## src/rtl/usb_fs_rx_phy_pkg.sv

```systemverilog
// Shared types and constants for the full-speed USB receive front end.
// Also used by the downstream PID/packet tracker.
package usb_fs_rx_phy_pkg;

  typedef enum logic [1:0] {
    LS_SE0 = 2'd0,
    LS_J   = 2'd1,
    LS_K   = 2'd2,
    LS_SE1 = 2'd3
  } line_st_t;

  typedef enum logic [2:0] {
    RX_IDLE,
    RX_HUNT,
    RX_DATA,
    RX_EOP,
    RX_ABORT
  } rx_state_t;

  // Decoded SYNC after LSB-first shifting: wire order 0000_0001 (KJKJKJKK).
  localparam logic [7:0] SYNC_PATTERN = 8'h80;

  localparam logic [3:0] PID_OUT   = 4'b0001;
  localparam logic [3:0] PID_IN    = 4'b1001;
  localparam logic [3:0] PID_SOF   = 4'b0101;
  localparam logic [3:0] PID_SETUP = 4'b1101;
  localparam logic [3:0] PID_DATA0 = 4'b0011;
  localparam logic [3:0] PID_DATA1 = 4'b1011;
  localparam logic [3:0] PID_ACK   = 4'b0010;
  localparam logic [3:0] PID_NAK   = 4'b1010;
  localparam logic [3:0] PID_STALL = 4'b1110;

  function automatic logic is_jk(input line_st_t ls);
    return (ls == LS_J) || (ls == LS_K);
  endfunction

endpackage

```

## src/rtl/usb_fs_rx_phy_if.sv

```systemverilog
// Byte stream with packet framing from the USB receive front end.
interface usb_fs_rx_phy_if;
  logic       rx_active;
  logic       rx_sop;
  logic [7:0] rx_data;
  logic       rx_valid;
  logic       rx_eop;
  logic       rx_err;

  modport master (output rx_active, rx_sop, rx_data, rx_valid, rx_eop, rx_err);
  modport slave  (input  rx_active, rx_sop, rx_data, rx_valid, rx_eop, rx_err);
endinterface

```

## src/rtl/usb_fs_rx_phy_dpll.sv

```systemverilog
// Line synchroniser and bit-timing recovery: syncs D+/D-, reports line state,
// and strobes once per bit near the middle of the bit cell.
module usb_rx_dpll
  import usb_fs_rx_phy_pkg::*;
#(
  parameter int OVS         = 4,
  parameter int SYNC_STAGES = 2
) (
  input  logic     clk,
  input  logic     rst,
  input  logic     dp_i,
  input  logic     dm_i,
  output line_st_t line_st,
  output logic     j2k,
  output logic     strobe
);
  localparam int PW = $clog2(OVS);

  logic [SYNC_STAGES-1:0] dp_sync_q, dp_sync_d;
  logic [SYNC_STAGES-1:0] dm_sync_q, dm_sync_d;
  line_st_t               line_prev_q, line_prev_d;
  logic [PW-1:0]          phase_q, phase_d;
  logic                   jk_change;

  always_comb begin
    dp_sync_d   = {dp_sync_q[SYNC_STAGES-2:0], dp_i};
    dm_sync_d   = {dm_sync_q[SYNC_STAGES-2:0], dm_i};
    line_st     = line_st_t'({dm_sync_q[SYNC_STAGES-1], dp_sync_q[SYNC_STAGES-1]});
    line_prev_d = line_st;
    // Only J<->K transitions carry timing; SE0/SE1 edges are skewed on real buses.
    jk_change   = is_jk(line_st) && is_jk(line_prev_q) && (line_st != line_prev_q);
    j2k         = (line_st == LS_K) && (line_prev_q == LS_J);
    phase_d     = jk_change ? '0 : phase_q + PW'(1);
    strobe      = (phase_q == PW'(OVS / 2 - 1));
  end

  always_ff @(posedge clk or negedge rst) begin
    if (!rst) begin
      dp_sync_q   <= '1;
      dm_sync_q   <= '0;
      line_prev_q <= LS_J;
      phase_q     <= '0;
    end else begin
      dp_sync_q   <= dp_sync_d;
      dm_sync_q   <= dm_sync_d;
      line_prev_q <= line_prev_d;
      phase_q     <= phase_d;
    end
  end

endmodule

```

## src/rtl/usb_fs_rx_phy.sv

```systemverilog
// Full-speed USB receive front end: NRZI decode, unstuffing, SYNC/EOP framing, byte output.
// Optional bus-reset detector enabled by defining USB_RX_BUS_RESET_EN.
module usb_fs_rx_phy
  import usb_fs_rx_phy_pkg::*;
#(
  parameter int OVS         = 4,
  parameter int SYNC_STAGES = 2,
  parameter int RST_BITS    = 30
) (
  input  logic                  clk,
  input  logic                  rst,
  input  logic                  dp_i,
  input  logic                  dm_i,
  input  logic                  rx_en,
  output logic [1:0]            line_st,
  output logic                  bus_reset,
  usb_fs_rx_phy_if.master       rx
);
  line_st_t  ls, prev_lvl_q, prev_lvl_d;
  logic      j2k, strobe, bus_rst, kill;
  rx_state_t state_q, state_d;
  logic [7:0] shift_q, shift_d, shift_nx, byte_sr_q, byte_sr_d, data_q, data_d;
  logic [4:0] hunt_cnt_q, hunt_cnt_d;
  logic [2:0] ones_q, ones_d, bit_cnt_q, bit_cnt_d;
  logic [1:0] se0_cnt_q, se0_cnt_d;
  logic [3:0] j_cnt_q, j_cnt_d;
  logic active_q, active_d, sop_q, sop_d, valid_q, valid_d, eop_q, eop_d, err_q, err_d;
  logic bit_dec, stuff_slot;

  usb_rx_dpll #(.OVS(OVS), .SYNC_STAGES(SYNC_STAGES)) u_dpll (
    .clk(clk), .rst(rst), .dp_i(dp_i), .dm_i(dm_i),
    .line_st(ls), .j2k(j2k), .strobe(strobe)
  );

  always_comb begin
    bit_dec    = (ls == prev_lvl_q);
    shift_nx   = {bit_dec, shift_q[7:1]};
    stuff_slot = (ones_q == 3'd6);
    kill       = !rx_en || bus_rst;
  end

  always_ff @(posedge clk or negedge rst) begin
    if (!rst) state_q <= RX_IDLE;
    else      state_q <= state_d;
  end

  always_comb begin
    state_d = state_q;
    if (kill) begin
      state_d = RX_IDLE;
    end else begin
      case (state_q)
        RX_IDLE:  if (j2k) state_d = RX_HUNT;
        RX_HUNT: if (strobe) begin
          if (!is_jk(ls))                  state_d = RX_IDLE;
          else if (shift_nx == SYNC_PATTERN) state_d = RX_DATA;
          else if (hunt_cnt_q == 5'd16)    state_d = RX_IDLE;
        end
        RX_DATA: if (strobe) begin
          if (ls == LS_SE0)                               state_d = RX_EOP;
          else if (ls == LS_SE1 || (stuff_slot && bit_dec)) state_d = RX_ABORT;
        end
        RX_EOP:   if (strobe && (ls != LS_SE0 || se0_cnt_q == 2'd3)) state_d = RX_IDLE;
        RX_ABORT: if (strobe && ls == LS_J && j_cnt_q == 4'd7)       state_d = RX_IDLE;
        default:  state_d = RX_IDLE;
      endcase
    end
  end

  always_comb begin
    prev_lvl_d = prev_lvl_q;
    shift_d    = shift_q;
    hunt_cnt_d = hunt_cnt_q;
    ones_d     = ones_q;
    bit_cnt_d  = bit_cnt_q;
    byte_sr_d  = byte_sr_q;
    se0_cnt_d  = se0_cnt_q;
    j_cnt_d    = j_cnt_q;
    data_d     = data_q;
    active_d   = active_q;
    sop_d      = 1'b0;
    valid_d    = 1'b0;
    eop_d      = 1'b0;
    err_d      = 1'b0;
    if (kill) begin
      eop_d    = active_q;
      err_d    = active_q;
      active_d = 1'b0;
    end else begin
      case (state_q)
        RX_IDLE: if (j2k) begin
          prev_lvl_d = LS_J;
          shift_d    = '0;
          hunt_cnt_d = '0;
        end
        RX_HUNT: if (strobe && is_jk(ls)) begin
          prev_lvl_d = ls;
          shift_d    = shift_nx;
          hunt_cnt_d = hunt_cnt_q + 5'd1;
          if (shift_nx == SYNC_PATTERN) begin
            sop_d     = 1'b1;
            active_d  = 1'b1;
            ones_d    = '0;
            bit_cnt_d = '0;
          end
        end
        RX_DATA: if (strobe) begin
          if (ls == LS_SE0) begin
            se0_cnt_d = 2'd1;
          end else if (ls == LS_SE1 || (stuff_slot && bit_dec)) begin
            eop_d    = 1'b1;
            err_d    = 1'b1;
            active_d = 1'b0;
            j_cnt_d  = '0;
          end else begin
            prev_lvl_d = ls;
            if (stuff_slot) begin
              ones_d = '0;  // stuff bit: consumed, not part of the byte
            end else begin
              byte_sr_d[bit_cnt_q] = bit_dec;
              ones_d    = bit_dec ? ones_q + 3'd1 : 3'd0;
              bit_cnt_d = bit_cnt_q + 3'd1;
              if (bit_cnt_q == 3'd7) begin
                valid_d = 1'b1;
                data_d  = byte_sr_d;
              end
            end
          end
        end
        RX_EOP: if (strobe) begin
          if (ls == LS_J) begin
            eop_d    = 1'b1;
            err_d    = (bit_cnt_q != 3'd0);
            active_d = 1'b0;
          end else if (ls != LS_SE0 || se0_cnt_q == 2'd3) begin
            eop_d    = 1'b1;
            err_d    = 1'b1;
            active_d = 1'b0;
          end else begin
            se0_cnt_d = se0_cnt_q + 2'd1;
          end
        end
        RX_ABORT: if (strobe) j_cnt_d = (ls == LS_J) ? j_cnt_q + 4'd1 : 4'd0;
        default: ;
      endcase
    end
  end

  always_ff @(posedge clk or negedge rst) begin
    if (!rst) begin
      prev_lvl_q <= LS_J;
      shift_q    <= '0;
      hunt_cnt_q <= '0;
      ones_q     <= '0;
      bit_cnt_q  <= '0;
      byte_sr_q  <= '0;
      se0_cnt_q  <= '0;
      j_cnt_q    <= '0;
      data_q     <= '0;
      active_q   <= 1'b0;
      sop_q      <= 1'b0;
      valid_q    <= 1'b0;
      eop_q      <= 1'b0;
      err_q      <= 1'b0;
    end else begin
      prev_lvl_q <= prev_lvl_d;
      shift_q    <= shift_d;
      hunt_cnt_q <= hunt_cnt_d;
      ones_q     <= ones_d;
      bit_cnt_q  <= bit_cnt_d;
      byte_sr_q  <= byte_sr_d;
      se0_cnt_q  <= se0_cnt_d;
      j_cnt_q    <= j_cnt_d;
      data_q     <= data_d;
      active_q   <= active_d;
      sop_q      <= sop_d;
      valid_q    <= valid_d;
      eop_q      <= eop_d;
      err_q      <= err_d;
    end
  end

`ifdef USB_RX_BUS_RESET_EN
  localparam int RW = $clog2(RST_BITS + 1);
  logic [RW-1:0] se0_bits_q, se0_bits_d;
  logic          bus_reset_q, bus_reset_d;

  // Saturating SE0 length in bit-times; any non-SE0 line state clears it at once.
  always_comb begin
    se0_bits_d = se0_bits_q;
    if (ls != LS_SE0)                                   se0_bits_d = '0;
    else if (strobe && se0_bits_q != RW'(RST_BITS))     se0_bits_d = se0_bits_q + 1'b1;
    bus_reset_d = (ls == LS_SE0) && (se0_bits_d == RW'(RST_BITS));
  end

  always_ff @(posedge clk or negedge rst) begin
    if (!rst) begin
      se0_bits_q  <= '0;
      bus_reset_q <= 1'b0;
    end else begin
      se0_bits_q  <= se0_bits_d;
      bus_reset_q <= bus_reset_d;
    end
  end

  assign bus_rst = bus_reset_q;
`else
  logic unused_rst_bits;
  assign unused_rst_bits = (RST_BITS > 0);
  assign bus_rst         = 1'b0;
`endif

  assign bus_reset    = bus_rst;
  assign line_st      = ls;
  assign rx.rx_active = active_q;
  assign rx.rx_sop    = sop_q;
  assign rx.rx_data   = data_q;
  assign rx.rx_valid  = valid_q;
  assign rx.rx_eop    = eop_q;
  assign rx.rx_err    = err_q;

endmodule

```

## src/flat_wrapper.sv

```systemverilog
// flat-port wrapper written by rule: the top's interface ports become plain ports
module usb_fs_rx_phy_flat import usb_fs_rx_phy_pkg::*;
#(
  parameter int OVS         = 4,
  parameter int SYNC_STAGES = 2,
  parameter int RST_BITS    = 30
)
  (clk, rst, dp_i, dm_i, rx_en, line_st, bus_reset, rx_rx_active, rx_rx_sop, rx_rx_data, rx_rx_valid, rx_rx_eop, rx_rx_err);
  usb_fs_rx_phy_if rx_i ();
  input  logic clk;
  input  logic rst;
  input  logic dp_i;
  input  logic dm_i;
  input  logic rx_en;
  output logic [1:0] line_st;
  output logic bus_reset;
  output wire logic [$bits(rx_i.rx_active)-1:0] rx_rx_active;
  output wire logic [$bits(rx_i.rx_sop)-1:0] rx_rx_sop;
  output wire logic [$bits(rx_i.rx_data)-1:0] rx_rx_data;
  output wire logic [$bits(rx_i.rx_valid)-1:0] rx_rx_valid;
  output wire logic [$bits(rx_i.rx_eop)-1:0] rx_rx_eop;
  output wire logic [$bits(rx_i.rx_err)-1:0] rx_rx_err;
  assign rx_rx_active = rx_i.rx_active;
  assign rx_rx_sop = rx_i.rx_sop;
  assign rx_rx_data = rx_i.rx_data;
  assign rx_rx_valid = rx_i.rx_valid;
  assign rx_rx_eop = rx_i.rx_eop;
  assign rx_rx_err = rx_i.rx_err;
  usb_fs_rx_phy #(.OVS(OVS), .SYNC_STAGES(SYNC_STAGES), .RST_BITS(RST_BITS)) u_core (.clk(clk), .rst(rst), .dp_i(dp_i), .dm_i(dm_i), .rx_en(rx_en), .line_st(line_st), .bus_reset(bus_reset), .rx(rx_i));
endmodule
```

## config.mk

```make
export PLATFORM = asap7
export DESIGN_NAME = usb_fs_rx_phy_flat
export DESIGN_NICKNAME = d
export VERILOG_FILES = /design/src/rtl/usb_fs_rx_phy_pkg.sv /design/src/rtl/usb_fs_rx_phy_if.sv /design/src/rtl/usb_fs_rx_phy_dpll.sv /design/src/rtl/usb_fs_rx_phy.sv /design/src/flat_wrapper.sv
export SDC_FILE = /design/constraint.sdc
export NUM_CORES = 1
export LEC_CHECK = 0
export BUFFER_PORTS_ARGS = -buffer_cell BUFx2_ASAP7_75t_R
export CORE_MARGIN = 1
export CORE_UTILIZATION = 30
export CORNER = TC
export CTS_BUF_LIST = BUFx8_ASAP7_75t_R BUFx16f_ASAP7_75t_R
export CTS_CLUSTER_DIAMETER = 25
export DETAILED_ROUTE_END_ITERATION = 10
export PLACE_DENSITY = 0.5
export SLEW_MARGIN = 20
export SYNTH_ARGS = -nofsm -noshare
export SYNTH_HDL_FRONTEND = slang
export SYNTH_SLANG_ARGS = --single-unit
export TNS_END_PERCENT = 10
```

## constraint.sdc

```tcl
# times in ps, capacitances in fF
create_clock -name clk -period 300 [get_ports clk]
set_input_delay 15 -clock clk [delete_from_list [all_inputs] [get_ports clk]]
set_output_delay 15 -clock clk [all_outputs]
set_load 2 [all_outputs]
```

; ---- Word-level counts from Yosys, hierarchy flattened
; Index checks and enable logic that the tools add are counted.
[classes]
eq_ne = 45
n_addsub = 6
bitwise_logic = 3
n_reduce_logical = 32
n_mux = 86
n_lt_le_gt_ge = 2
[ops]
columns = operator, n
row1 = 3-bit two-way mux, 22
row2 = 7-bit AND reduction, 5
row3 = 1-bit two-way mux, 31
row4 = 3-bit by 2-bit != test with 1-bit output (second input constant), 9
row5 = 2-bit two-way mux, 11
row6 = 4-bit two-way mux, 5
row7 = 8-bit two-way mux, 2
row8 = 2-bit by 1-bit != test with 1-bit output (second input constant), 8
row9 = 8-bit case mux with 2 select lines, 1
row10 = 8-bit AND reduction, 2
row11 = 3-bit case mux with 5 select lines, 1
row12 = 3-bit case mux with 2 select lines, 2
row13 = 6-bit AND reduction, 2
row14 = 5-bit two-way mux, 2
row15 = 2-bit != test (second input constant), 5
row16 = 5-bit case mux with 2 select lines, 1
row17 = 2-bit nonzero test, 5
row18 = 3-bit equality test (second input constant), 3
row19 = 1-bit logical AND, 9
row20 = 8-bit bitwise mux, 1
row21 = 2-bit equality test (second input constant), 4
row22 = 8-bit equality test (second input constant), 1
row23 = 4-bit by 2-bit != test with 1-bit output (second input constant), 2
row24 = 4-bit case mux with 2 select lines, 1
row25 = other kinds (27), 39
[word_totals]
regBits = 59
inputBits = 5
output_inout_bits = 16
elab_cells = 193

; ---- Logic depth before layout (Yosys ltp)
; Gate-level depths: netlist of the first run.
[logic_depth]
depth_word = 8
depth_mapped = 8
depth_no_buf = 6

; ---- Hierarchy
; A second synthesis of the first run with hierarchy kept.
[hier_totals]
cells_unflattened = 330
hier_area_um2 = 46.962
[modules_own_cells]
columns = module, seq_area_each_um2, cells_each, area_per_inst_um2, instances
row1 = usb_fs_rx_phy, 18.575, 305, 42.676, 1
row2 = usb_rx_dpll, 3.033, 25, 4.287, 1

; ---- Worst setup path before layout of the first run
; Ideal clock, no wire load.
[synth_timing]
path_type = reg2reg
start = register u_core.state_q[0]
end = register u_core.byte_sr_q[4]
slack_ps = -5.0
path_stages_with_launch = 7
n_path_buf = 0
synth_period_minus_slack_ps = 305.0
arrival_time_ps = 286.2
required_ps = 281.2
cell_sequence = DFFASRHQNx1 INVx1 OR3x2 OR3x1 OR4x1 NAND2x1 OA21x2
[synth_via]
elab_chain_len = 2
[synth_lines]
columns = item, line
row1 = from (decl), usb_fs_rx_phy.sv:21  ; rx_state_t state_q, state_d;
row2 = from (signal assigned), usb_fs_rx_phy.sv:44  ; else state_q <= state_d;
row3 = 3-bit by 2-bit equality test with 1-bit output, usb_fs_rx_phy.sv:90  ; case (state_q)
row4 = 6-bit AND reduction (no line), -
row5 = to (signal assigned), usb_fs_rx_phy.sv:171  ; byte_sr_q <= byte_sr_d;
row6 = to (decl), usb_fs_rx_phy.sv:22  ; logic [7:0] shift_q, shift_d, shift_nx, byte_sr_q, byte_sr_d, data_q, data_d;
; Every way passes these cells.
; A chain may end at the register's enable or synchronous reset.

; ---- Worst setup path in the final report of the first run
[layout_timing]
start = register u_core.u_dpll.dm_sync_q[1]
end = register u_core.state_q[1]
[layout_via]
elab_chain_len = 7
word_cells_on_any_way = 28
classes_between = eq/ne (10) / mux (7) / reduce/logical (11)
[layout_lines]
columns = item, line
row1 = from (decl), usb_fs_rx_phy_dpll.sv:20  ; logic [SYNC_STAGES-1:0] dm_sync_q, dm_sync_d;
row2 = from (signal assigned), usb_fs_rx_phy_dpll.sv:45  ; dm_sync_q <= dm_sync_d;
row3 = 2-bit equality test, usb_fs_rx_phy.sv:36  ; bit_dec = (ls == prev_lvl_q);
row4 = 8-bit equality test, usb_fs_rx_phy.sv:56  ; else if (shift_nx == SYNC_PATTERN) state_d = RX_DATA;
row5 = 3-bit two-way mux, usb_fs_rx_phy.sv:56
row6 = 3-bit two-way mux, usb_fs_rx_phy.sv:55  ; if (!is_jk(ls)) state_d = RX_IDLE;
row7 = 3-bit two-way mux, usb_fs_rx_phy.sv:54  ; RX_HUNT: if (strobe) begin
row8 = 3-bit case mux with 5 select lines, usb_fs_rx_phy.sv:52  ; case (state_q)
row9 = 3-bit two-way mux, usb_fs_rx_phy.sv:49  ; if (kill) begin
; Several ways; a longest one is shown, not always the timed one. The select of a mux whose other input is x is not followed.

==> results of run 1 <==
-- cell usage after synthesis (5+ instances only) --
cell,instances
AND2x2,14
AND3x1,16
AND4x1,6
AND5x1,5
AO21x1,31
BUFx2,12
DFFASRHQNx1,57
INVx1,42
NAND2x1,22
NOR2x1,15
OA211x2,6
OA21x2,21
OAI21x1,7
OAI22x1,8
OR2x2,10
OR3x1,17
OR4x1,10
-- cell type report --
cell class              instances  area [um^2]  area share, %
tie cells                      58         2.54           4.27
repair buffers                 64         5.53           9.30
inverters                      43         1.91           3.21
flip-flops and latches         57         21.6           36.4
clock inverters                 5        0.262          0.442
well taps                      92         2.68           4.51
clock buffers                  11         1.92           3.24
multi-input cells             220         23.0           38.7
-- cells in the final DEF (no fill, tap or decap), types with 3 or more instances in the layout --
cell type,n
INVx1,43
AOI21x1,3
AND5x1,5
OR3x1,16
AND4x1,6
TIEHIx1,57
NAND2x1,22
OR4x1,10
AND3x1,16
OAI21x1,7
AND2x2,14
BUFx6f,6
OA21x2,21
BUFx8,11
OA211x2,6
BUFx3,29
NOR2x1,15
AO21x1,30
BUFx2,29
AO221x1,4
OR2x2,10
DFFASRHQNx1,57
INVx2,5
OAI22x1,8
-- through the flow --
stage,TNS [ps],std cells,setup slack (ps)
final,0,550,1.85
after global placement,0,521,3.36
after detailed placement,0,521,0.744
after CTS,0,548,0.103
after global routing,-8.18,550,-3.57
after floorplan,0,394,0.0394
-- metal layers --
layer  vias up  GRT usage (%)  routed length, um
M2        1988           13.6                412
M7           -              0                  0
M5           0           1.65                 23
M1        1342              -                  -
M6           0              0                  0
M4          19           2.53                 73
M3         140           11.3                469
-- state kept, by name, indices dropped and copies added (netlist names), 2 cells and up --
register,count
u_core.se0_cnt_q,2
u_core.u_dpll.dp_sync_q,2
u_core.hunt_cnt_q,5
u_core.byte_sr_q,7
u_core.shift_q,7
u_core.bit_cnt_q,3
u_core.prev_lvl_q,2
u_core.u_dpll.dm_sync_q,2
u_core.j_cnt_q,4
u_core.u_dpll.phase_q,2
u_core.u_dpll.line_prev_q,2
u_core.state_q,3
u_core.ones_q,3
u_core.rx.rx_data,8
-- worst min-delay path, stage by stage --
cell and delay (ps):
BUFx2 25, AO21x2 28, OAI21x1 8
-- final timing paths --
path	from	endpoint	slack, ps	cells after the start
worst min-delay path	rx_en	u_core.rx.rx_err	12	3
max in group asynchronous	rst	u_core.u_dpll.phase_q[0]	213	5
worst max-delay path	u_core.u_dpll.dm_sync_q[1]	u_core.state_q[1]	2	7
worst min register to register	u_core.u_dpll.dm_sync_q[0]	u_core.u_dpll.dm_sync_q[1]	45	1
min in group asynchronous	rst	u_core.prev_lvl_q[0]	15	4
worst max register to register	u_core.u_dpll.dm_sync_q[1]	u_core.state_q[1]	2	7
-- report_power, final --
group | switching, mW | internal [mW]
clock network | 0.0838 | 0.127
logic | 0.178 | 0.153
registers | 0.0349 | 0.211
total | 0.296 | 0.491
-- cells by family after synthesis --
kind of cell,share of synthesized area [%]
AO/OA/AOI/OAI,21.7
XOR/XNOR,1.73
adder cells (fa/ha/maj),0.274
buffers and inverters,6.87
flip-flops,45.1
other,0.182
AND/OR/NAND/NOR,24.1
-- what timing repair did --
item	CTS	global route
resized for setup	0	1
endpoints found under the setup margin	1	7
setup buffers	1	2
cloned	0	0
endpoints found under the hold margin	20	0
hold buffers	10	0
pin swaps	0	8
==> flow_results.org, run 1 <==
** Routing
- Vias per cell :: 6.34
- Routed wire per std cell :: 1.78 um
- The count of nets left with antenna violations once routing finished came out at 0.
- For this run, design rule violations remaining after detail routing come to 0.
- The routed layout has 3489 vias.
- The first detailed-routing pass took 4 iterations.
- Initial DRC count :: 102
- Wires add up to 979 um.

** STA
- Normalized max-slew margin :: 75.4%
- Transition time of the tightest slew-check pin :: 78.6 ps
- F_max :: 3350 MHz
- Final hold violation count :: 0
- On the final layout, the worst hold slack is 12.5 ps.
- Setup repair after global routing could not meet its margin everywhere.
- Across the routed clock network, the largest skew measured is 2.67 ps.
- Setup violations remaining at the end of the flow were counted as 0.
- Shortest period the worst path allows :: 298 ps
- Slew Viols, Final :: 0
- Share of the cycle needed by the critical path after routing :: 99.4%

** GRT
- Wire length of the first global-routing pass :: 1600 um
- GRT Overall Usage :: 5.93%
- Summed over all layers, the global routing overflow is 0.
- Entering global routing, the biggest net connects 40 pins.
- The number of global-route vias before repair is 3230.

** Clock tree
- Inserted Clock Buffers :: 9
- Clk sinks :: 57
- The H-tree was split into 3 levels.
- TritonCTS built the clock tree.
- Insertion delay of the later-clocked pin in the worst-skew pair :: 53 ps
- Buffer levels on the longest clock path :: 2
- Buffer type at the clock tree root :: BUFx8
- Clock-pin slew was measured on the worst setup and hold paths at 14 ps.

** Synthesis
- Dividing the synthesized area by the synthesized cell count gives 0.142 um^2.
- Top post-synthesis cells by area :: DFFASRHQNx1 45%, AO21x1 5.7%, OA21x2 4.5%
- Count of mapped cells out of synthesis :: 338
- Flops & latches, synth :: 57
- For this run, asynchronously set or reset flops after synthesis account for 100%.
- Post-synth top flop :: DFFASRHQNx1
- Summed instance area of the synthesized netlist :: 48.0 um^2
- Library cells used by synthesis :: 42
- Synthesis warning total :: 1
- Share of the synthesized area in the top cell type :: 45.1%
- DFFASRHQNx1 takes more of the synthesized area than any other cell.
- Sequential fraction of the synthesis area :: 45.1%

** Critical path
- Count of buffer and inverter cells on the critical path :: 1
- STA classifies the critical path startpoint as a register.
- Crit path top cell by count :: OA211x2
- The largest single stage delay on the critical path is 58 ps.
- Crit Path Max Fanout :: 9
- CP arrival :: 345 ps
- Crit path required time :: 347 ps
- List of cells traversed by the critical path :: BUFx6f, XNOR2x2, AND4x2, OR3x1, OA211x2, OA211x2, AO21x2
- Largest delay contributor family on the critical path :: compound AO/OA/AOI/OAI gates
- For this design, the slowest cell found on the critical path is DFFASRHQNx1.
- The critical path is of the reg -> reg type.
- The worst setup path is captured at a register.

** Final layout
- After routing the design area is 59.4 um^2.
- Utilization after layout :: 38.0%
- Fill cells :: 786
- Antenna diode count :: 0
- In the final layout, the share of cells above drive strength 1 is 31.7%.
- The net count of the finished layout is 458.
- Synthesis-to-finish area growth :: 24.0%

** Floorplanning
- Area enclosed by the die boundary :: 214 um^2
- Die Ht :: 14.6 um
- For this configuration, the core starts out at a cell density of 30.7%.
- During I/O placement, the number of pins put on the boundary was 21.
- Row Count :: 46
- Die X :: 14.6 um
- Core region area :: 156 um^2

** Min path
- Path class of the lowest-slack min-delay path :: in -> reg

** Place
- Port buffering added 19 buffers.
- In this run the cell area measured after placement is 56.2 um^2.
- Detailed placement ended at an HPWL of 714 um.
- Global placer's final weighted congestion :: 0.549

** Pwr
- In this run the static leakage power is 44.5 nW.
- The worst-case IR drop observed on VDD is 0.00399 V.
- The design draws 0.788 mW.
- Pwr Density :: 13300 mW/mm^2

** Status
- Status :: completed

** Flow run
- Across the run, the number of max-cap violations was 0.
Note: power is estimated with default switching activity, not from simulation.
==> run 2: changes to the inputs <==
--- a/config.mk
+++ b/config.mk
@@ -6,13 +6,15 @@
 export NUM_CORES = 1
 export LEC_CHECK = 0
 export BUFFER_PORTS_ARGS = -buffer_cell BUFx2_ASAP7_75t_R
+export CELL_PAD_IN_SITES_DETAIL_PLACEMENT = 0
+export CELL_PAD_IN_SITES_GLOBAL_PLACEMENT = 1
 export CORE_MARGIN = 1
 export CORE_UTILIZATION = 30
 export CORNER = TC
 export CTS_BUF_LIST = BUFx8_ASAP7_75t_R BUFx16f_ASAP7_75t_R
 export CTS_CLUSTER_DIAMETER = 25
 export DETAILED_ROUTE_END_ITERATION = 10
-export PLACE_DENSITY = 0.5
+export PLACE_DENSITY = 0.58
 export SLEW_MARGIN = 20
 export SYNTH_ARGS = -nofsm -noshare
 export SYNTH_HDL_FRONTEND = slang
==> flow_results.org, run 2 (synthesis gave the netlist of run 1 again) <==
** Clock tree
- Clk sinks :: 57 (unchanged)
- The cell chosen for the clock root was BUFx8 (unchanged).
- The clock latency on the worst-skew pair is 54 ps (was 53 ps).
- The maximum level of the CTS H-tree is 3 (unchanged).
- The number of buffers created by CTS is 9 (unchanged).
- The clock-pin slew on the worst setup and hold paths was 14 ps (about the same).
- The clock tree from TritonCTS is built (unchanged).
- The clock tree buffer depth was 2 (unchanged).

** STA
- The achievable clock frequency is 3360 MHz (was 3350 MHz).
- The slew at the pin closest to its max-slew limit came to 90.3 ps (was 78.6 ps).
- The final worst-path cycle share came to 99.3% (was 99.4%).
- Number of endpoints failing setup at the final stage :: 0 (unchanged)
- Shortest period the worst path allows :: 298 ps (about the same)
- Setup repair after global routing missed its margin :: true (unchanged)
- Slew Viols, Final :: 0 (unchanged)
- Post-route setup slack :: 2.14 ps (was 1.85 ps)
- Hold_ws :: 13.2 ps (was 12.5 ps)
- The worst clock skew is 3.54 ps (was 2.67 ps).
- Normalized max-slew margin :: 71.8% (was 75.4%)
- The hold violation total from the final report is 0 (unchanged).

** Pwr
- The total power divided by cell area is 13200 mW/mm^2 (was 13300 mW/mm^2).
- Leakage component of the power :: 45.4 nW (was 44.5 nW)
- The maximum vdd ir drop is 0.00311 V (was 0.00399 V).
- Tot Pwr :: 0.792 mW (was 0.788 mW)

** Critical path
- Crit Path Max Fanout :: 7 (was 9)
- The capturing element type of the critical path is a register (unchanged).
- CP arrival :: 344 ps (was 345 ps)
- Type of element launching the critical path :: register (unchanged)
- The path depth of the worst reg2reg path came to 7 (unchanged).
- Worst Path Class, Setup :: reg -> reg (unchanged)
- Crit path required time :: 347 ps (about the same)

** Floorplanning
- The effective utilization at floorplan was 30.7% (unchanged).
- Die Ht :: 14.6 um (unchanged)
- The top-level I/O count came to 21 (unchanged).
- The area of the die was 214 um^2 (unchanged).
- Die X :: 14.6 um (unchanged)
- The site row count is 46 (unchanged).
- The standard cell core area came to 156 um^2 (unchanged).

** Final layout
- The antenna diode count is 0 (unchanged).
- The finished layout cell area came to 59.9 um^2 (was 59.4 um^2).
- Commonest cells after routing, fill and taps aside :: 57 x DFFASRHQNx1, 57 x TIEHIx1, 42 x INVx1, 33 x BUFx3, 31 x AO21x1 (was 57 x DFFASRHQNx1, 57 x TIEHIx1, 43 x INVx1, 30 x AO21x1)
- Nets :: 463 (was 458)
- Share of layout cells above drive strength 1 :: 32.3% (was 31.7%)
- The post-layout utilization of the core came to 38.3% (was 38.0%).
- Largest register FFs :: 8 (unchanged)
- Synthesis-to-finish area growth :: 24.9% (was 24.0%)

** Routing
- The iteration count of the initial detailed-routing pass came to 3 (was 4).
- The average detailed-routed wire length per instance came to 1.76 um (was 1.78 um).
- Antenna Nets Post-Route :: 0 (unchanged)
- Detailed-route via count :: 3483 (was 3489)
- The average vias per placed instance is 6.29 (was 6.34).
- The topmost layer with routed signal wires was M5 (unchanged).
- M4 Wirelength :: 66 um (was 73 um)
- The M3 layer wire length in the routed design came to 472 um (was 469 um).
- The post-route DRC violation count came to 0 (unchanged).
- The initial detailed-routing violation count is 69 (was 102).
- Total wire length after detailed routing :: 977 um (was 979 um)
- M2 wire length :: 414 um (was 412 um)

** GRT
- Global route total overflow :: 0 (unchanged)
- The global-route usage over all layers was 5.89% (was 5.93%).
- The first-pass GRT wire length is 1570 um (was 1600 um).
- The maximum number of pins on one net before global-route repair is 30 (was 40).
- Number of global-route vias before repair :: 3117 (was 3230)

** Place
- Setup slack at placement :: 2.68 ps (was 0.744 ps)
- Number of port buffers :: 19 (unchanged)
- Placed cell area :: 56.7 um^2 (was 56.2 um^2)
- The final weighted congestion in routability-driven placement is 0.545 (was 0.549).
- DP HPWL :: 721 um (was 714 um)

** Min path
- Path class of the lowest-slack min-delay path :: in -> reg (unchanged)
- Hold Path Depth :: 3 (unchanged)

** Status
- Status: completed (unchanged).

** Flow run
- Number of violations of the max-capacitance limit :: 0 (unchanged)
run 2: worst paths after layout:
check | start | to | slack (ps)
min in group asynchronous | rst | u_core.u_dpll.dp_sync_q[1] | 14
worst max-delay path | u_core.u_dpll.dm_sync_q[1] | u_core.state_q[1] | 2
worst min-delay path | rx_en | u_core.rx.rx_active | 13
max in group asynchronous | rst | u_core.hunt_cnt_q[0] | 210
worst min register to register | u_core.u_dpll.dp_sync_q[0] | u_core.u_dpll.dp_sync_q[1] | 45
worst max register to register | u_core.u_dpll.dm_sync_q[1] | u_core.state_q[1] | 2
run 2: critical path: stages (launching register included):
cell	delay [ps]
DFFASRHQNx1	60
BUFx6f	25
XNOR2x1	27
OR4x1	42
OR3x1	29
OA211x2	40
OA211x2	40
AO21x2	26
run 2: power breakdown:
part           switching [mW]  leakage, nW  internal [mW]
Sequential             0.0298         9.07          0.211
Combinational           0.182         33.5          0.159
Clock                  0.0841         2.83          0.127
run 2: area by class of cell:
| class | count | area (um^2) |
|---|---|---|
| sequential | 57 | 21.6 |
| inverter | 43 | 1.91 |
| clock inverter | 4 | 0.233 |
| clock buffer | 11 | 1.92 |
| fill | 792 | 96.4 |
| tap | 92 | 2.68 |
| tie | 58 | 2.54 |
| timing repair buffer | 69 | 6.02 |
| multi-input combinational | 220 | 23.0 |
run 2: per-stage QoR:
stage	std cells	TNS [ps]
after floorplan	394	0
after global placement	526	0
after detailed placement	526	0
after CTS	554	0
after global routing	554	-24.0
final	554	0
run 2: routing by layer:
metal  GRT usage, %  vias to the layer above
M4             2.18                       17
M7                0                        -
M5             2.11                        0
M1                -                     1349
M6                0                        0
M3             11.2                      155
M2             13.4                     1962
run 2: what timing repair did:
action                     4_1_cts  5_1_grt
gates resized for setup          0        1
setup buffers                    3        0
pin swaps                        0        4
gates cloned                     0        0
hold endpoints to repair        21        0
setup endpoints to repair        1        8
hold buffers                    10        0
==> run 3: changes to the inputs <==
--- a/config.mk
+++ b/config.mk
@@ -18,5 +18,7 @@
 export SLEW_MARGIN = 20
 export SYNTH_ARGS = -nofsm -noshare
 export SYNTH_HDL_FRONTEND = slang
+export SYNTH_HIERARCHICAL = 1
+export SYNTH_MINIMUM_KEEP_SIZE = 0
 export SYNTH_SLANG_ARGS = --single-unit
 export TNS_END_PERCENT = 10
==> flow_results.org, run 3 <==
** Status
- Status: finished with violations (was completed).
- Violated checks :: negative setup slack

** Floorplanning
- The vertical die dimension is 14.5 um (was 14.6 um).
- The horizontal extent of the die is 14.5 um (was 14.6 um).
- Row Count :: 46 (unchanged)
- The effective utilization at floorplan was 30.3% (was 30.7%).
- The top-level I/O count came to 21 (unchanged).
- Area enclosed by the die boundary :: 211 um^2 (was 214 um^2)
- The standard cell core area was 155 um^2 (was 156 um^2).

** GRT
- The global-route usage over all layers came to 5.91% (was 5.89%).
- The overall overflow remaining after global route was 0 (unchanged).
- The number of global-route vias before repair came to 3206 (was 3117).
- Wire length of the first global-routing pass :: 1550 um (was 1570 um)
- The maximum number of pins on one net before global-route repair came to 28 (was 30).

** Synthesis
- List of most frequent post-synthesis cells: 57 x DFFASRHQNx1, 41 x INVx1, 24 x NAND2x1, 19 x AND3x1, 19 x OA21x2 (was 57 x DFFASRHQNx1, 42 x INVx1, 31 x AO21x1, 22 x NAND2x1, 21 x OA21x2).
- Synthesized area divided by synthesized cell count :: 0.142 um^2 (about the same)
- Top post-synthesis cells by area: DFFASRHQNx1 46%, NAND2x1 4.5%, OA21x2 4.1% (was DFFASRHQNx1 45%, AO21x1 5.7%, OA21x2 4.5%).
- Library cells used by synthesis :: 40 (was 42)
- Summed instance area of the synthesized netlist :: 47.0 um^2 (was 48.0 um^2)
- Count of mapped cells out of synthesis :: 330 (was 338)
- The prevailing post-synth register cell is DFFASRHQNx1 (unchanged).
- The proportion of synthesized flip-flops having asynchronous set or reset is 100% (unchanged).
- The post-synthesis sequential area ratio was 46.0% (was 45.1%).
- Flops & latches, synth :: 57 (unchanged)
- Share of the synthesized area in the top cell type :: 46.0% (was 45.1%)
- The cell type with the largest total area after synthesis is DFFASRHQNx1 (unchanged).
- The number of synthesis warnings came to 34 (was 1).
- Most common cell in the netlist :: DFFASRHQNx1 (unchanged)

** Final layout
- Commonest cells after routing, fill and taps aside: 57 x DFFASRHQNx1, 57 x TIEHIx1, 48 x BUFx3, 41 x INVx1, 29 x BUFx2 (was 57 x DFFASRHQNx1, 57 x TIEHIx1, 42 x INVx1, 33 x BUFx3, 31 x AO21x1).
- Multi-input gate area in the final layout :: 21.7 um^2 (was 23.0 um^2)
- Largest register FFs :: 8 (unchanged)
- Share of layout cells above drive strength 1 :: 36.0% (was 32.3%)
- Synthesis-to-finish area growth :: 26.5% (was 24.9%)
- Sequential cell area :: 21.6 um^2 (unchanged)
- The net count of the finished layout was 462 (was 463).
- Antenna diode count :: 0 (unchanged)
- The fill cell instance count of the final layout is 787 (was 792).

** Critical path
- The most common cell type on the critical path was AO21x1 (was OA211x2).
- Critical path depth :: 9 (was 7)
- Type of element launching the critical path :: register (unchanged)
- Slowest cell on crit path :: DFFASRHQNx1 (unchanged)
- Crit path required time :: 346 ps (was 347 ps)
- The arrival time of data at the critical path endpoint is 362 ps (was 344 ps).
- Start point of the critical path :: u_core/u_dpll/dp_sync_q[1] (was u_core.u_dpll.dm_sync_q[1])
- Setup crit end :: u_core/j_cnt_q[3] (was u_core.state_q[1])
- Logic depth of the worst register-to-register path :: 9 (was 7)
- Reg2Reg Setup Slack :: -15 ps (was 2 ps)
- The maximum single-stage delay on the critical path came to 64 ps (was 60 ps).
- The capturing element type of the critical path is a register (unchanged).
- The number of buffers and inverters on the critical path came to 3 (was 1).
- Crit Path Max Fanout :: 6 (was 7)
- The critical path class is reg -> reg (unchanged).
- The startpoint of the worst-slack reg-to-reg timing path is u_core/u_dpll/dp_sync_q[1] (was u_core.u_dpll.dm_sync_q[1]).
- List of cells traversed by the critical path: INVx2, BUFx6f, XNOR2x2, OR4x1, BUFx3, AO21x1, AO221x1, AO21x1, AO21x1 (was BUFx6f, XNOR2x1, OR4x1, OR3x1, OA211x2, OA211x2, AO21x2).
- Largest delay contributor family on the critical path :: compound AO/OA/AOI/OAI gates (unchanged)
- The reg-to-reg endpoint is u_core/j_cnt_q[3] (was u_core.state_q[1]).

** Routing
- M2 wire length :: 389 um (was 414 um)
- The via total after detailed routing came to 3369 (was 3483).
- The average detailed-routed wire length per instance was 1.70 um (was 1.76 um).
- Count of unresolved DRC violations after routing :: 0 (unchanged)
- Routed wl M3 :: 467 um (was 472 um)
- Antenna Nets Post-Route :: 0 (unchanged)
- Initial DRC count :: 61 (was 69)
- Pre-antenna DRT Iters :: 4 (was 3)
- Vias per cell :: 6.09 (was 6.29)
- M4 Wirelength :: 55 um (was 66 um)
- The post-detailed-routing wire length was 941 um (was 977 um).

** STA
- The number of max-slew violations in the final report came to 0 (unchanged).
- The hold violation total from the final report is 0 (unchanged).
- Shortest period the worst path allows :: 315 ps (was 298 ps)
- Normalized max-slew margin :: 70.6% (was 71.8%)
- Transition time of the tightest slew-check pin :: 93.9 ps (was 90.3 ps)
- Share of the cycle needed by the critical path after routing :: 105% (was 99.3%)
- Number of endpoints failing setup at the final stage :: 19 (was 0)
- Post-route setup slack :: -15.2 ps (was 2.14 ps)
- Setup repair after global routing missed its margin: true (unchanged).
- Worst-case clock skew :: 2.39 ps (was 3.54 ps)
- The achievable clock frequency was 3170 MHz (was 3360 MHz).

** Clock tree
- The maximum level of the CTS H-tree was 3 (unchanged).
- The number of buffers created by CTS was 9 (unchanged).
- Buffer type at the clock tree root :: BUFx8 (unchanged)
- Clock slew at the register clock pins of the worst setup and hold paths :: 13 ps (was 14 ps)
- CTS tree :: built (unchanged)
- The clock latency on the worst-skew pair came to 52 ps (was 54 ps).
- Clk sinks :: 57 (unchanged)
- Buffer levels on the longest clock path :: 2 (unchanged)

** Min path
- The classification of the worst-slack hold path is in -> reg (unchanged).
- Hold Path Depth :: 2 (was 3)

** Pwr
- Leakage component of the power :: 46.9 nW (was 45.4 nW)
- The total design power was 0.708 mW (was 0.792 mW).
- Pwr Density :: 11900 mW/mm^2 (was 13200 mW/mm^2)
- The maximum vdd ir drop is 0.00235 V (was 0.00311 V).

** Flow run
- Number of violations of the max-capacitance limit :: 0 (unchanged)

** Place
- DP HPWL :: 698 um (was 721 um)
- Setup slack at placement :: -17.0 ps (was 2.68 ps)
- The final weighted congestion in routability-driven placement was 0.538 (was 0.545).
- Number of port buffers :: 19 (unchanged)
run 3: changes by cell type after synthesis, moves of 4 or more:
cell,delta
AOI21x1,+7
OR3x1,-11
NOR2x1,-5
AND2x2,+4
AND4x1,+6
OAI21x1,+4
AO21x1,-15
run 3: worst min path at each step:
stage,from,to,slack (ps)
6_report,rx_en,u_core/state_q[2],9
5_1_grt,rx_en,u_core/state_q[2],6
4_1_cts,rx_en,u_core/state_q[2],5
3_5_place_dp,dp_i,u_core/u_dpll/dp_sync_q[0],20
3_3_place_gp,dm_i,u_core/u_dpll/dm_sync_q[0],20
2_1_floorplan,rst,u_core/prev_lvl_q[0],-12
run 3: layout make-up:
cell class                 count  share of cell area, %
clock inverter                 4                  0.393
tie                           58                   4.27
timing repair buffer          79                   11.1
tap                           92                   4.52
inverter                      45                   3.53
sequential                    57                   36.4
multi-input combinational    207                   36.5
clock buffer                  11                   3.24
run 3: cell families after synthesis:
logic type      count (synthesis)  share of synthesized area (%)
buf+inv                        63                           8.01
flops                          57                           46.0
compound gates                 79                           19.0
other cells                     3                          0.279
xor+xnor                        9                           3.07
simple gates                  119                           23.6
run 3: repair_timing:
action | in CTS | in global routing
endpoints found under the setup margin | 20 | 28
endpoints found under the hold margin | 20 | 0
cloned | 0 | 0
pin swaps | 13 | 6
setup buffers | 1 | 1
gates resized for setup | 4 | 1
hold buffers | 10 | 0
run 3: through the flow:
stage | cell area, um^2 | cells | hold WS [ps] | setup TNS, ps | utilization, %
after CTS | 59.1 | 552 | 4.92 | -102 | 38.2
after floorplan | 49.8 | 385 | -11.7 | -456 | -
final | 59.4 | 553 | 8.74 | -120 | 38.3
after global routing | 59.4 | 553 | 6.22 | -317 | 38.3
after detailed placement | 56.1 | 526 | 20.5 | -128 | 36.2
after global placement | 56.1 | 526 | 20.4 | -96.0 | 36.2
run 3: routing by layer:
metal / part of all wire (%) / GRT usage [%] / up-vias
M1: - / - / 1320
M2: 41 / 13.3 / 1902
M3: 50 / 11.4 / 123
M4: 5.8 / 1.64 / 24
M5: 3.0 / 2.60 / 0
M6: 0 / 0 / 0
M7: 0 / 0 / -
run 3: power by group:
part	internal [mW]	total (mW)	switching, mW	leakage, nW
Combinational	0.119	0.237	0.118	34.2
Clock	0.127	0.213	0.0857	2.83
Sequential	0.228	0.258	0.0308	9.81
Total	0.474	0.708	0.234	46.9
run 3: worst reg2reg max path: stages (launching register included):
cell and delay, ps:
DFFASRHQNx1 64, INVx2 17, BUFx6f 21, XNOR2x2 35, OR4x1 42, BUFx3 22, AO21x1 20, AO221x1 39
AO21x1 29, AO21x1 21
